File: src/rtl/spi_register_writer.sv
// SPI mode-0 slave that turns "16-bit register number + value bytes" frames into
// one-cycle parallel register-write strobes for the synth core.
module spi_register_writer #(
    parameter int SYNC_STAGES    = 2,
    parameter int ADDR_INCREMENT = 1
) (
    input  logic        i_Clock,
    input  logic        i_Reset,
    input  logic        i_SPI_SCK,
    input  logic        i_SPI_MOSI,
    input  logic        i_SPI_CS_N,
    output logic        o_RegisterWriteEnable,
    output logic [15:0] o_RegisterWriteNumber,
    output logic [7:0]  o_RegisterWriteValue,
    output logic        o_FrameError,
    output logic        o_Busy
);

    // state        | meaning
    // ST_WAIT_IDLE | after reset; wait for CS_N high so a half-seen frame is dropped
    // ST_IDLE      | armed, waiting for CS_N low
    // ST_HEADER    | shifting the 16-bit register number
    // ST_DATA      | shifting value bytes; each whole byte issues one write
    typedef enum logic [1:0] {
        ST_WAIT_IDLE,
        ST_IDLE,
        ST_HEADER,
        ST_DATA
    } state_t;

    state_t                 state_q, state_d;
    logic [SYNC_STAGES-1:0] sck_sync_q, sck_sync_d;
    logic [SYNC_STAGES-1:0] mosi_sync_q, mosi_sync_d;
    logic [SYNC_STAGES-1:0] cs_sync_q, cs_sync_d;
    logic                   sck_prev_q, sck_prev_d;
    logic [3:0]             bit_cnt_q, bit_cnt_d;
    logic [14:0]            shift_q, shift_d;
    logic [15:0]            addr_q, addr_d;
    logic                   we_q, we_d;
    logic [15:0]            num_q, num_d;
    logic [7:0]             val_q, val_d;
    logic                   err_q, err_d;

    logic        sck_s;
    logic        mosi_s;
    logic        cs_s;
    logic        sck_rise;
    logic [15:0] shift_in;

    assign sck_s    = sck_sync_q[SYNC_STAGES-1];
    assign mosi_s   = mosi_sync_q[SYNC_STAGES-1];
    assign cs_s     = cs_sync_q[SYNC_STAGES-1];
    assign sck_rise = sck_s & ~sck_prev_q;
    assign shift_in = {shift_q, mosi_s};

    always_comb begin
        state_d     = state_q;
        sck_sync_d  = {sck_sync_q[SYNC_STAGES-2:0], i_SPI_SCK};
        mosi_sync_d = {mosi_sync_q[SYNC_STAGES-2:0], i_SPI_MOSI};
        cs_sync_d   = {cs_sync_q[SYNC_STAGES-2:0], i_SPI_CS_N};
        sck_prev_d  = sck_s;
        bit_cnt_d   = bit_cnt_q;
        shift_d     = shift_q;
        addr_d      = addr_q;
        we_d        = 1'b0;
        num_d       = num_q;
        val_d       = val_q;
        err_d       = 1'b0;

        case (state_q)
            ST_WAIT_IDLE: begin
                if (cs_s) state_d = ST_IDLE;
            end
            ST_IDLE: begin
                if (!cs_s) begin
                    state_d   = ST_HEADER;
                    bit_cnt_d = 4'd0;
                end
            end
            ST_HEADER: begin
                if (cs_s) begin
                    state_d = ST_IDLE;
                    err_d   = (bit_cnt_q != 4'd0);
                end else if (sck_rise) begin
                    shift_d   = shift_in[14:0];
                    bit_cnt_d = bit_cnt_q + 4'd1;
                    if (bit_cnt_q == 4'd15) begin
                        addr_d    = shift_in;
                        state_d   = ST_DATA;
                        bit_cnt_d = 4'd0;
                    end
                end
            end
            ST_DATA: begin
                if (cs_s) begin
                    state_d = ST_IDLE;
                    err_d   = (bit_cnt_q != 4'd0);
                end else if (sck_rise) begin
                    shift_d   = shift_in[14:0];
                    bit_cnt_d = bit_cnt_q + 4'd1;
                    if (bit_cnt_q == 4'd7) begin
                        // Strobe, number and value are registered together so they appear as one word.
                        we_d      = 1'b1;
                        num_d     = addr_q;
                        val_d     = shift_in[7:0];
                        addr_d    = addr_q + 16'(ADDR_INCREMENT);
                        bit_cnt_d = 4'd0;
                    end
                end
            end
            default: state_d = ST_WAIT_IDLE;
        endcase
    end

    always_ff @(posedge i_Clock) begin
        if (i_Reset) begin
            // CS chain clears to 0 (asserted) so WAIT_IDLE must see a real CS_N high.
            state_q     <= ST_WAIT_IDLE;
            sck_sync_q  <= '0;
            mosi_sync_q <= '0;
            cs_sync_q   <= '0;
            sck_prev_q  <= 1'b0;
            bit_cnt_q   <= 4'd0;
            shift_q     <= 15'd0;
            addr_q      <= 16'd0;
            we_q        <= 1'b0;
            num_q       <= 16'd0;
            val_q       <= 8'd0;
            err_q       <= 1'b0;
        end else begin
            state_q     <= state_d;
            sck_sync_q  <= sck_sync_d;
            mosi_sync_q <= mosi_sync_d;
            cs_sync_q   <= cs_sync_d;
            sck_prev_q  <= sck_prev_d;
            bit_cnt_q   <= bit_cnt_d;
            shift_q     <= shift_d;
            addr_q      <= addr_d;
            we_q        <= we_d;
            num_q       <= num_d;
            val_q       <= val_d;
            err_q       <= err_d;
        end
    end

    assign o_RegisterWriteEnable = we_q;
    assign o_RegisterWriteNumber = num_q;
    assign o_RegisterWriteValue  = val_q;
    assign o_FrameError          = err_q;
    assign o_Busy                = (state_q == ST_HEADER) || (state_q == ST_DATA);

endmodule

File: config.mk
export PLATFORM = ihp-sg13g2
export DESIGN_NAME = spi_register_writer
export DESIGN_NICKNAME = d
export VERILOG_FILES = /design/src/rtl/spi_register_writer.sv
export SDC_FILE = /design/constraint.sdc
export NUM_CORES = 1
export LEC_CHECK = 0
export ABC_AREA = 0
export ABC_CLOCK_PERIOD_IN_PS = 1200
export BUFFER_PORTS_ARGS = -buffer_cell sg13g2_buf_4
export CAP_MARGIN = 10
export CORE_AREA = 30 30 137 140
export CTS_CLUSTER_SIZE = 6
export DETAILED_ROUTE_END_ITERATION = 8
export DIE_AREA = 0 0 167 170
export PLACE_DENSITY = 0.8
export SETUP_SLACK_MARGIN = 0.15
export SYNTH_ARGS = -nofsm -noshare
export SYNTH_HDL_FRONTEND = slang
export SYNTH_SLANG_ARGS = --single-unit
File: constraint.sdc
create_clock -name i_Clock -period 1.2 [get_ports i_Clock]
set_input_delay 0.12 -clock i_Clock [delete_from_list [all_inputs] [get_ports i_Clock]]
set_output_delay 0.12 -clock i_Clock [all_outputs]
set_load 0.05 [all_outputs]
==> results of run 1 <==
[cell families after synthesis]
logic type	share of synthesized area
XOR/XNOR	0.00235
AO/OA/AOI/OAI	0.150
flip-flops	0.556
buffers and inverters	0.0468
multiplexers	0.00294
AND/OR/NAND/NOR	0.241
other	0.00118
[state kept, by name, indices dropped and copies added (netlist names)]
name                   flops
addr_q                    16
o_RegisterWriteNumber     16
shift_q                   15
o_RegisterWriteValue       8
bit_cnt_q                  4
cs_sync_q                  2
mosi_sync_q                2
sck_sync_q                 2
state_q                    2
o_FrameError               1
o_RegisterWriteEnable      1
sck_prev_q                 1
[Yosys cell counts, types with 5 or more instances]
| library cell | count |
|---|---|
| nand2_1 | 98 |
| dfrbpq_1 | 70 |
| a21oi_1 | 57 |
| o21ai_1 | 25 |
| nor2_1 | 16 |
| buf_1 | 13 |
| and2_1 | 10 |
| buf_2 | 10 |
| nor2b_1 | 9 |
| a22oi_1 | 8 |
| nand3_1 | 7 |
| nor3_1 | 7 |
| nand2b_1 | 6 |
| and3_1 | 5 |
[cell type report]
type                    instances  area (µm²)  share of cell area
flip-flops and latches         70        3440               0.403
inverters                       4        21.8             0.00255
tie cells                      70         508              0.0594
multi-input cells             276        2730               0.319
clock buffers                  22         428              0.0501
clock inverters                10        54.4             0.00637
repair buffers                121        1370               0.160
[timing repair]
item	in CTS	in global routing
pin swaps	15	37
setup buffers	10	16
hold buffers	4	0
setup endpoints to repair	38	57
resized for setup	28	81
endpoints found under the hold margin	3	0
[worst max-delay path: stages, from the launching register on]
cell	delay (ns)
dfrbpq_1	0.18
nand4_1	0.14
buf_2	0.15
buf_2	0.10
buf_2	0.08
nor4_2	0.12
a21o_1	0.12
a22oi_1	0.09
nor2_1	0.07
[power by group]
| part | internal (µW) | switching, µW |
|---|---|---|
| Combinational | 35.4 | 68.7 |
| Sequential | 3170 | 5.35 |
| Clock | 1080 | 676 |
| Total | 4280 | 751 |
[path summary, 6_finish.rpt]
| kind | end | from | slack (ns) |
|---|---|---|---|
| min | cs_sync_q[1]$_SDFF_PP0_ | cs_sync_q[0]$_SDFF_PP0_ | 0.26 |
| min reg2reg | cs_sync_q[1]$_SDFF_PP0_ | cs_sync_q[0]$_SDFF_PP0_ | 0.26 |
| max | addr_q[7]$_SDFFE_PP0P_ | addr_q[3]$_SDFFE_PP0P_ | 0.04 |
| max reg2reg | addr_q[7]$_SDFFE_PP0P_ | addr_q[3]$_SDFFE_PP0P_ | 0.04 |
[cells in the final DEF, fill, tap and decap left out, drive strengths merged, types with 3 or more instances in the layout]
cell type	instances
a22oi	8
dlygate4sd3	4
a21oi	57
a221oi	3
tiehi	70
nor4	5
o21ai	25
nor2b	10
nand3	7
and2	10
dfrbpq	70
nand2	98
a21o	4
and3	5
nor2	16
nor3	7
buf	139
nand3b	3
nand4	4
nand2b	6
inv	14
[stage by stage]
| step | util | TNS [ns] | area, µm² | power [µW] |
|---|---|---|---|---|
| global placement | 0.626 | 0 | 7310 | 3280 |
| floorplan | - | 0 | 6870 | 3270 |
| detailed placement | 0.626 | 0 | 7310 | 3290 |
| CTS | 0.691 | 0 | 8070 | 5040 |
| global route | 0.732 | -0.0258 | 8550 | 5180 |
| finish | 0.732 | 0 | 8550 | 5030 |
[metal layers]
metal / up-vias / part of all wire / routed length [µm]
Metal1: 1661 / - / -
Metal2: 1406 / 0.55 / 6730
Metal3: 124 / 0.39 / 4820
Metal4: 3 / 0.056 / 682
Metal5: - / 0.00049 / 6
==> qor_table.md, run 1 <==
| Item | Reported |
| --- | --- |
| Layer carrying the most global-route usage | Metal2 |
| Lkg Pwr | 0.258 µW |
| Failing checks | fanout limit |
| Count of max-cap constraint violations | 0 |
| Metal4 track utilization from global routing | 0.000638 |
| Number of cells on the worst hold path | 1 |
| Hold WS | 0.261 ns |
| Largest driver fanout on the critical path | 6 |
| Largest net degree at the start of global routing | 17 |
| Result of the run | finished, violations left |
| Pwr/cell area | 588 nW/µm² |
| Clock Sink Count | 70 |
| Worst slack at placement | 0.0534 ns |
| Actual slew at the worst max-slew pin | 0.226 ns |
| Iteration-0 DRC Markers | 197 |
| Htree depth | 4 |
| Sequential element share of the synthesized area | 0.556 |
| Count of vias placed by the detailed router | 3194 |
| Required time reported for the critical path endpoint | 1.41 ns |
| CTS tree | built |
| Worst setup path class | reg -> reg |
| Setup crit start kind | flip-flop |
| Post-Syn Area per Cell | 16.3 µm² |
| Relative slew margins | 0.910 |
| Number of failing setup endpoints in the final timing report | 0 |
| Total iterations of the first detailed-routing run | 4 |
| Core Area | 11700 µm² |
| Total of warnings raised by yosys | 1 |
| Tapcell count | 0 |
| Number of global-route vias before repair | 2973 |
| Number of rows in the core area | 29 |
| Vias/cell | 5.57 |
| Final max-slew violation count | 0 |
| Area delta synth->final | 38.6% |
| Total wire length | 12200 µm |
| Fin cells | 573 |
| Remaining antenna violation count | 0 |
| Reg clk slew, reported paths | 0.03 ns |
| Fin worst setup slack | 0.0369 ns |
| Wire length of the first global-routing pass | 18300 µm |
| TritonCTS Buffers | 17 |
| Post-Syn Area | 6170 µm² |
| Die Outline Area | 28400 µm² |
| Final hold violation count | 0 |
| Synthesis-stage register bit count | 70 |
| VDD IR max | 8.34 mV |
| Floorplan die width | 167 µm |
| Filler instances | 499 |
| Number of antenna violations at the first check in global routing | 0 |
| Synth Instances | 379 |
| Minimum clock period | 1.16 ns |
| Starting utilization of the core area | 0.528 |
| I/O pin count | 32 |
| Achievable clock frequency | 860 MHz |
| Root buffer cell | buf_4 |
| Quantity of I/O buffers inserted on ports | 31 |
| Post-Place Cells | 511 |
| Fraction of layout cells with a size suffix above 1 | 0.262 |
| Share of the synthesized area in the top cell type | 0.556 |
| Data arrival, critical path | 1.38 ns |
| Number of max-fanout violations in the final report | 1 |
| Y dimension of the die | 170 µm |
| Crit share post-route | 0.969 |
| Unrepaired setup endpoints after global routing | true |
| Final weighted congestion in routability-driven placement | 0.491 |
| GRT Util Overall | 0.0561 |
| Crit. End Element | flip-flop |
| Most area-hungry cell type in the Yosys netlist | dfrbpq_1 |
| Cell count of the worst reg-to-reg path | 8 |
| Max clock buf depth | 2 |
| Metal2 track demand over resource in global routing | 0.153 |
| Worst min-delay path class | reg -> reg |
| Metal3 routing resource usage after global routing | 0.0801 |
| Total Nets Final | 565 |
| Worst clock skew on the final layout | 0.00501 ns |
| Overall overflow remaining after global route | 0 |
| Yosys cell types | 31 |
| Source-to-sink clock delay at the later pin of the worst-skew pair | 0.33 ns |
| Most used flip-flop cell after synthesis | dfrbpq_1 |
| HPWL after DPL | 8280 µm |
| Mean routed wirelength per cell | 21.3 µm |
| Remaining DRCs | 0 |
| Antenna cells | 0 |
| Leading post-synthesis cells by cell area | dfrbpq_1 56%, nand2_1 12%, a21oi_1 8.4% |
(Power assumes the default switching activity.)
==> run 2, diff against run 1 <==
Settings changed: ABC_AREA 0 to 1, CORE_AREA 30 30 137 140 to 30 30 134 137, DIE_AREA 0 0 167 170 to 0 0 164 167, PLACE_DENSITY 0.8 to 0.81.
==> run 2 against run 1 <==
Effect of this change:
- the run ends with fanout limit, setup timing unresolved
- via count shrank 5.1%
- non-clock buffer count up 10
- setup slack worse by 0.26 ns
- clock skew up 0.0039 ns
==> qor_table.md, run 2 <==
| Item | Reported |
| --- | --- |
| Total of warnings raised by yosys | 1 |
| Overall overflow remaining after global route | 0 |
| Cell with the most instances after synthesis | dfrbpq_1 |
| Final weighted congestion in routability-driven placement | 0.483 |
| Worst slack at placement | -0.200 ns |
| Largest net degree at the start of global routing | 17 |
| TritonCTS Buffers | 17 |
| Crit. End Element | flip-flop |
| Quantity of I/O buffers inserted on ports | 31 |
| Commonest cells in the netlist | 70 x dfrbpq_1, 65 x a21oi_1, 59 x o21ai_1, 47 x inv_1, 31 x nand2_1 |
| Required time reported for the critical path endpoint | 1.42 ns |
| Number of global-route vias before repair | 2950 |
| Mean routed wirelength per cell | 20.8 µm |
| Number of failing setup endpoints in the final timing report | 33 |
| Routed length on Metal3 | 4570 µm |
| Total iterations of the first detailed-routing run | 4 |
| Total negative slack for setup checks | -2.24 ns |
| Relative slew margins | 0.917 |
| Number of antenna violations at the first check in global routing | 0 |
| Post-Syn Area per Cell | 16.5 µm² |
| Floorplan die width | 164 µm |
| Synthesis-stage register bit count | 70 |
| Layer carrying the most global-route usage | Metal2 |
| Die Outline Area | 27400 µm² |
| Lkg Pwr | 0.232 µW |
| Yosys cell types | 24 |
| Crit share post-route | 1.18 |
| Leading cell type in the layout, fill and taps excluded | tiehi |
| Final hold violation count | 0 |
| Core Area | 11000 µm² |
| Top library cells by usage in the layout, fill and taps aside | 70 x tiehi, 66 x dfrbpq_1, 66 x buf_1 |
| Worst min-delay path class | in -> reg |
| Root buffer cell | buf_4 |
| Largest driver fanout on the critical path | 4 |
| Most area-hungry cell type in the Yosys netlist | dfrbpq_1 |
| Htree depth | 4 |
| Fin worst setup slack | -0.219 ns |
| CTS tree | built |
| Remaining DRCs | 0 |
| GRT Util Overall | 0.0588 |
| Starting utilization of the core area | 0.528 |
| Max clock buf depth | 2 |
| Unrepaired setup endpoints after global routing | true |
| Minimum clock period | 1.42 ns |
| Total wire length | 11700 µm |
| Routed Metal2 length | 6630 µm |
| Post-route core utilization | 0.759 |
| Metal4 Wirelength | 499 µm |
| Leading post-synthesis cells by cell area | dfrbpq_1 59%, a21oi_1 10%, o21ai_1 9.2% |
| Reg clk slew, reported paths | 0.03 ns |
| Synth Instances | 351 |
| Metal4 track utilization from global routing | 0.000323 |
| Source-to-sink clock delay at the later pin of the worst-skew pair | 0.34 ns |
| Filler instances | 449 |
| Failing checks | fanout limit, setup timing |
| Pwr/cell area | 628 nW/µm² |
| HPWL after DPL | 8140 µm |
| Most used flip-flop cell after synthesis | dfrbpq_1 |
| Hold WS | 0.0708 ns |
| Metal3 routing resource usage after global routing | 0.0849 |
| Data arrival, critical path | 1.64 ns |
| Result of the run | finished, violations left |
| Final max-slew violation count | 0 |
| Vias/cell | 5.38 |
| Post-Syn Area | 5800 µm² |
| Worst setup path class | reg -> reg |
| Count of vias placed by the detailed router | 3030 |
| I/O pin count | 32 |
| Sequential element share of the synthesized area | 0.591 |
| Y dimension of the die | 167 µm |
| Tapcell count | 0 |
| Share of the synthesized area in the top cell type | 0.591 |
| Finished Cell Area | 8330 µm² |
| Actual slew at the worst max-slew pin | 0.207 ns |
| Number of max-fanout violations in the final report | 1 |
| Metal2 track demand over resource in global routing | 0.157 |
| Placed Instance Area | 7130 µm² |
| Clock Sink Count | 70 |
| Setup crit start kind | flip-flop |
| VDD IR max | 9.72 mV |
| Total Nets Final | 555 |
| Area delta synth->final | 43.7% |
| Antenna cells | 0 |
| Count of max-cap constraint violations | 0 |
| Iteration-0 DRC Markers | 227 |
| Number of rows in the core area | 28 |
| Wire length of the first global-routing pass | 18400 µm |
| Remaining antenna violation count | 0 |
| Achievable clock frequency | 705 MHz |
| Fraction of layout cells with a size suffix above 1 | 0.220 |
| Worst clock skew on the final layout | 0.00893 ns |
[run 2: changes by cell type after synthesis, moves of 4 or more]
cell      delta
and2_1       -8
buf_4        -4
nand2b_1     -5
a22oi_1      -8
nand2_1     -67
o21ai_1     +34
buf_1        +4
nor4_1       -4
and3_1       -5
a21oi_1      +8
nor3_1       -4
buf_2        -8
nand3_1      -4
inv_1       +43
[run 2: cell families after synthesis]
logic type / share of synthesized area
AND/OR/NAND/NOR: 0.108
XOR/XNOR: 0.00501
other: 0.00125
flip-flops: 0.591
buffers and inverters: 0.0738
AO/OA/AOI/OAI: 0.221
[run 2: final cells by class]
cell class	instances	area, µm²	area share
clock inverters	10	54.4	0.00653
tie cells	70	508	0.0610
repair buffers	131	1580	0.190
multi-input cells	212	2040	0.245
inverters	48	287	0.0344
flip-flops and latches	70	3440	0.412
clock buffers	22	428	0.0514
[run 2: power by group]
part	internal [µW]	total (µW)	switching, µW
logic	92.2	258	166
clock network	1080	1740	660
registers	3220	3240	25.3
total	4390	5240	851
[run 2: worst max-delay path, stage by stage, from the launching register on]
cell,delay (ns)
dfrbpq_2,0.19
nand2_2,0.06
nor3_2,0.09
nand4_1,0.16
nor3_2,0.12
nand4_1,0.12
buf_2,0.12
nor3_2,0.13
xnor2_1,0.11
o21ai_1,0.13
a21oi_2,0.07
[run 2: final timing paths]
path | slack (ns) | depth (start not counted) | to | from
setup / recovery | -0.22 | 10 | addr_q[14]$_SDFFE_PP0P_ | addr_q[1]$_SDFFE_PP0P_
hold / removal | 0.07 | 4 | o_RegisterWriteValue[0]$_SDFFE_PP0P_ | i_Reset
setup reg to reg | -0.22 | 10 | addr_q[14]$_SDFFE_PP0P_ | addr_q[1]$_SDFFE_PP0P_
hold reg to reg | 0.26 | 1 | mosi_sync_q[1]$_SDFF_PP0_ | mosi_sync_q[0]$_SDFF_PP0_
[run 2: repair_timing]
| item | CTS | global route |
|---|---|---|
| endpoints found under the hold margin | 3 | 0 |
| hold buffers | 3 | 0 |
| setup buffers | 24 | 12 |
| pin swaps | 14 | 16 |
| endpoints found under the setup margin | 48 | 53 |
| resized for setup | 50 | 18 |
[run 2: metrics by stage]
stage,instances,total power [µW]
6_report,563,5240
5_1_grt,563,5390
4_1_cts,551,5230
3_5_place_dp,492,3480
3_3_place_gp,492,3470
2_1_floorplan,420,3420
[run 2: layer usage]
| metal | vias up | part of all wire |
|---|---|---|
| Metal2 | 1340 | 0.57 |
| Metal3 | 111 | 0.39 |
| Metal1 | 1579 | - |
| Metal5 | - | 0 |
| Metal4 | 0 | 0.043 |
==> run 3, diff against run 2 <==
Settings changed: BUFFER_PORTS_ARGS -buffer_cell sg13g2_buf_4 to unset, DONT_BUFFER_PORTS set to 1, PLACE_DENSITY 0.81 to 0.77, RECOVER_POWER set to 100, REMOVE_ABC_BUFFERS set to 1.
==> run 3 against run 2 <==
Effect of this change:
- the flow finishes with violations (hold timing, fanout limit, setup timing)
- global-route usage fell by 0.15 points
- core utilization shrank 3.3 points
- fmax is 1.6% lower
==> qor_table.md, run 3 (synthesis gave the netlist of run 2 again) <==
| Item | Reported |
| --- | --- |
| Wire length of the first global-routing pass | 17700 µm |
| Failing checks | hold timing, fanout limit, setup timing |
| Worst reg2reg path endpoint | addr_q[15]$_SDFFE_PP0P_ |
| TritonCTS Buffers | 17 |
| Register-to-register setup slack | -0.24 ns |
| Final max-slew violation count | 0 |
| Remaining antenna violation count | 0 |
| Routed length on Metal3 | 4560 µm |
| Worst slack at placement | -0.259 ns |
| Largest driver fanout on the critical path | 4 |
| Total Nets Final | 529 |
| Result of the run | finished, violations left |
| Max clock buf depth | 2 |
| Critical Path Sink | addr_q[15]$_SDFFE_PP0P_ |
| Number of failing setup endpoints in the final timing report | 44 |
| Mean routed wirelength per cell | 21.9 µm |
| Number of global-route vias before repair | 2774 |
| Worst clock skew on the final layout | 0.00782 ns |
| Worst setup path class | reg -> reg |
| Die Outline Area | 27400 µm² |
| Total wire length | 11700 µm |
| Required time reported for the critical path endpoint | 1.42 ns |
| Largest net degree at the start of global routing | 25 |
| Data arrival, critical path | 1.66 ns |
| Root buffer cell | buf_4 |
| Total negative slack for setup checks | -2.87 ns |
| Final weighted congestion in routability-driven placement | 0.482 |
| Metal4 Wirelength | 729 µm |
| Count of hold-fix buffers inserted at cts | 7 |
| Starting utilization of the core area | 0.528 |
| Final hold violation count | 16 |
| Y dimension of the die | 167 µm |
| Relative slew margins | 0.880 |
| Tapcell count | 0 |
| Antenna cells | 0 |
| Quantity of I/O buffers inserted on ports | 0 |
| Launch point of the critical path | addr_q[1]$_SDFFE_PP0P_ |
| Crit path depth | 11 |
| Routed Metal2 length | 6340 µm |
| Cell count of the worst reg-to-reg path | 11 |
| Worst min-delay path class | in -> reg |
| Actual slew at the worst max-slew pin | 0.300 ns |
| Crit. End Element | flip-flop |
| Lkg Pwr | 0.252 µW |
| Source-to-sink clock delay at the later pin of the worst-skew pair | 0.34 ns |
| Filler instances | 455 |
| HPWL after DPL | 7850 µm |
| Unrepaired setup endpoints after global routing | true |
| Top library cells by usage in the layout, fill and taps aside | 70 x tiehi, 68 x buf_1, 67 x dfrbpq_1 |
| Remaining DRCs | 0 |
| Area taken by flip-flops and latches | 3430 µm² |
| Reg2Reg Launch Point | addr_q[1]$_SDFFE_PP0P_ |
| Vias/cell | 5.55 |
| Worst path most repeated cell | nor3_2 |
| Sequence of cells on the critical path | nand2_2, nor3_2, nand4_1, nor3_2, nand4_1, nor3_2, nand2_1, nand2_1, nand3_1, nand2_2, a21oi_2 |
| Count of vias placed by the detailed router | 2953 |
| Number of antenna violations at the first check in global routing | 0 |
| Iteration-0 DRC Markers | 192 |
| Buffer and inverter count on the worst path | 0 |
| Crit share post-route | 1.20 |
| Fin worst setup slack | -0.242 ns |
| Floorplan die width | 164 µm |
| GRT Util Overall | 0.0573 |
| Kind of cell adding the most delay to the critical path | simple AND/OR/NAND/NOR gates |
| Minimum clock period | 1.44 ns |
| Count of max-cap constraint violations | 0 |
| Achievable clock frequency | 693 MHz |
| Total iterations of the first detailed-routing run | 4 |
| Number of max-fanout violations in the final report | 1 |
| CTS tree | built |
| Fraction of layout cells with a size suffix above 1 | 0.158 |
| VDD IR max | 7.26 mV |
| Overall overflow remaining after global route | 0 |
| Cell with the largest stage delay on the worst path | dfrbpq_2 |
| I/O pin count | 32 |
| Combined area of the multi-input logic cells | 2040 µm² |
| Reg clk slew, reported paths | 0.03 ns |
| Peak per-stage delay on the critical path | 0.19 ns |
| Area delta synth->final | 37.4% |
| Hold WS | -0.161 ns |
| Htree depth | 4 |
| Pwr/cell area | 649 nW/µm² |
| Leading cell type in the layout, fill and taps excluded | tiehi |
| Clock Sink Count | 70 |
| Setup crit start kind | flip-flop |
| Core Area | 11000 µm² |
| Number of rows in the core area | 28 |
run 3: stage by stage:
stage	instance area, µm²	power (µW)	utilization	std cells	hold WS (ns)
after floorplan	6130	3400	-	400	0.170
after global placement	6690	3450	0.609	460	0.200
after detailed placement	6690	3460	0.609	460	0.201
after CTS	7720	5170	0.704	519	-0.155
after global routing	7970	5330	0.726	532	-0.172
final	7970	5170	0.726	532	-0.161
run 3: where the power goes:
| group | internal (µW) | total, µW | switching [µW] |
|---|---|---|---|
| sequential | 3220 | 3240 | 21.4 |
| clock | 1030 | 1670 | 646 |
| combinational | 91.3 | 256 | 165 |
run 3: timing repair:
action / in CTS / in global routing
setup buffers: 25 / 13
endpoints found under the hold margin: 23 / 16
pin swaps: 18 / 24
cloned: 0 / 0
resized for setup: 43 / 28
endpoints found under the setup margin: 49 / 55
run 3: area by class of cell:
| class | instances | share of cell area |
|---|---|---|
| Timing Repair Buffer | 105 | 0.159 |
| Inverter | 48 | 0.0342 |
| Multi-Input combinational cell | 212 | 0.256 |
| Clock buffer | 17 | 0.0492 |
| Sequential cell | 70 | 0.431 |
| Tie cell | 70 | 0.0638 |
| Clock inverter | 10 | 0.00683 |
run 3: worst reg2reg max path, stage delays in order (launching register included):
cell      delay, ns
dfrbpq_2       0.19
nand2_2        0.06
nor3_2         0.08
nand4_1        0.19
nor3_2         0.12
nand4_1        0.18
nor3_2         0.19
nand2_1        0.08
nand2_1        0.04
nand3_1        0.09
nand2_2        0.05
a21oi_2        0.05
run 3: how the worst min path moves through the flow:
stage	startpoint	end	slack, ns	depth (start not counted)
final	i_Reset	addr_q[3]$_SDFFE_PP0P_	-0.16	1
after global placement	i_Reset	addr_q[5]$_SDFFE_PP0P_	0.20	1
after global routing	i_Reset	addr_q[5]$_SDFFE_PP0P_	-0.17	1
after detailed placement	i_Reset	addr_q[14]$_SDFFE_PP0P_	0.20	1
after CTS	i_Reset	addr_q[14]$_SDFFE_PP0P_	-0.15	1
after floorplan	i_Reset	addr_q[14]$_SDFFE_PP0P_	0.17	1
run 3: routing by layer:
layer,vias up,part of all wire,track usage
Metal3,125,0.39,0.0778
Metal1,1520,-,-
Metal5,-,0.0017,0
Metal4,2,0.063,0.00403
Metal2,1306,0.54,0.156
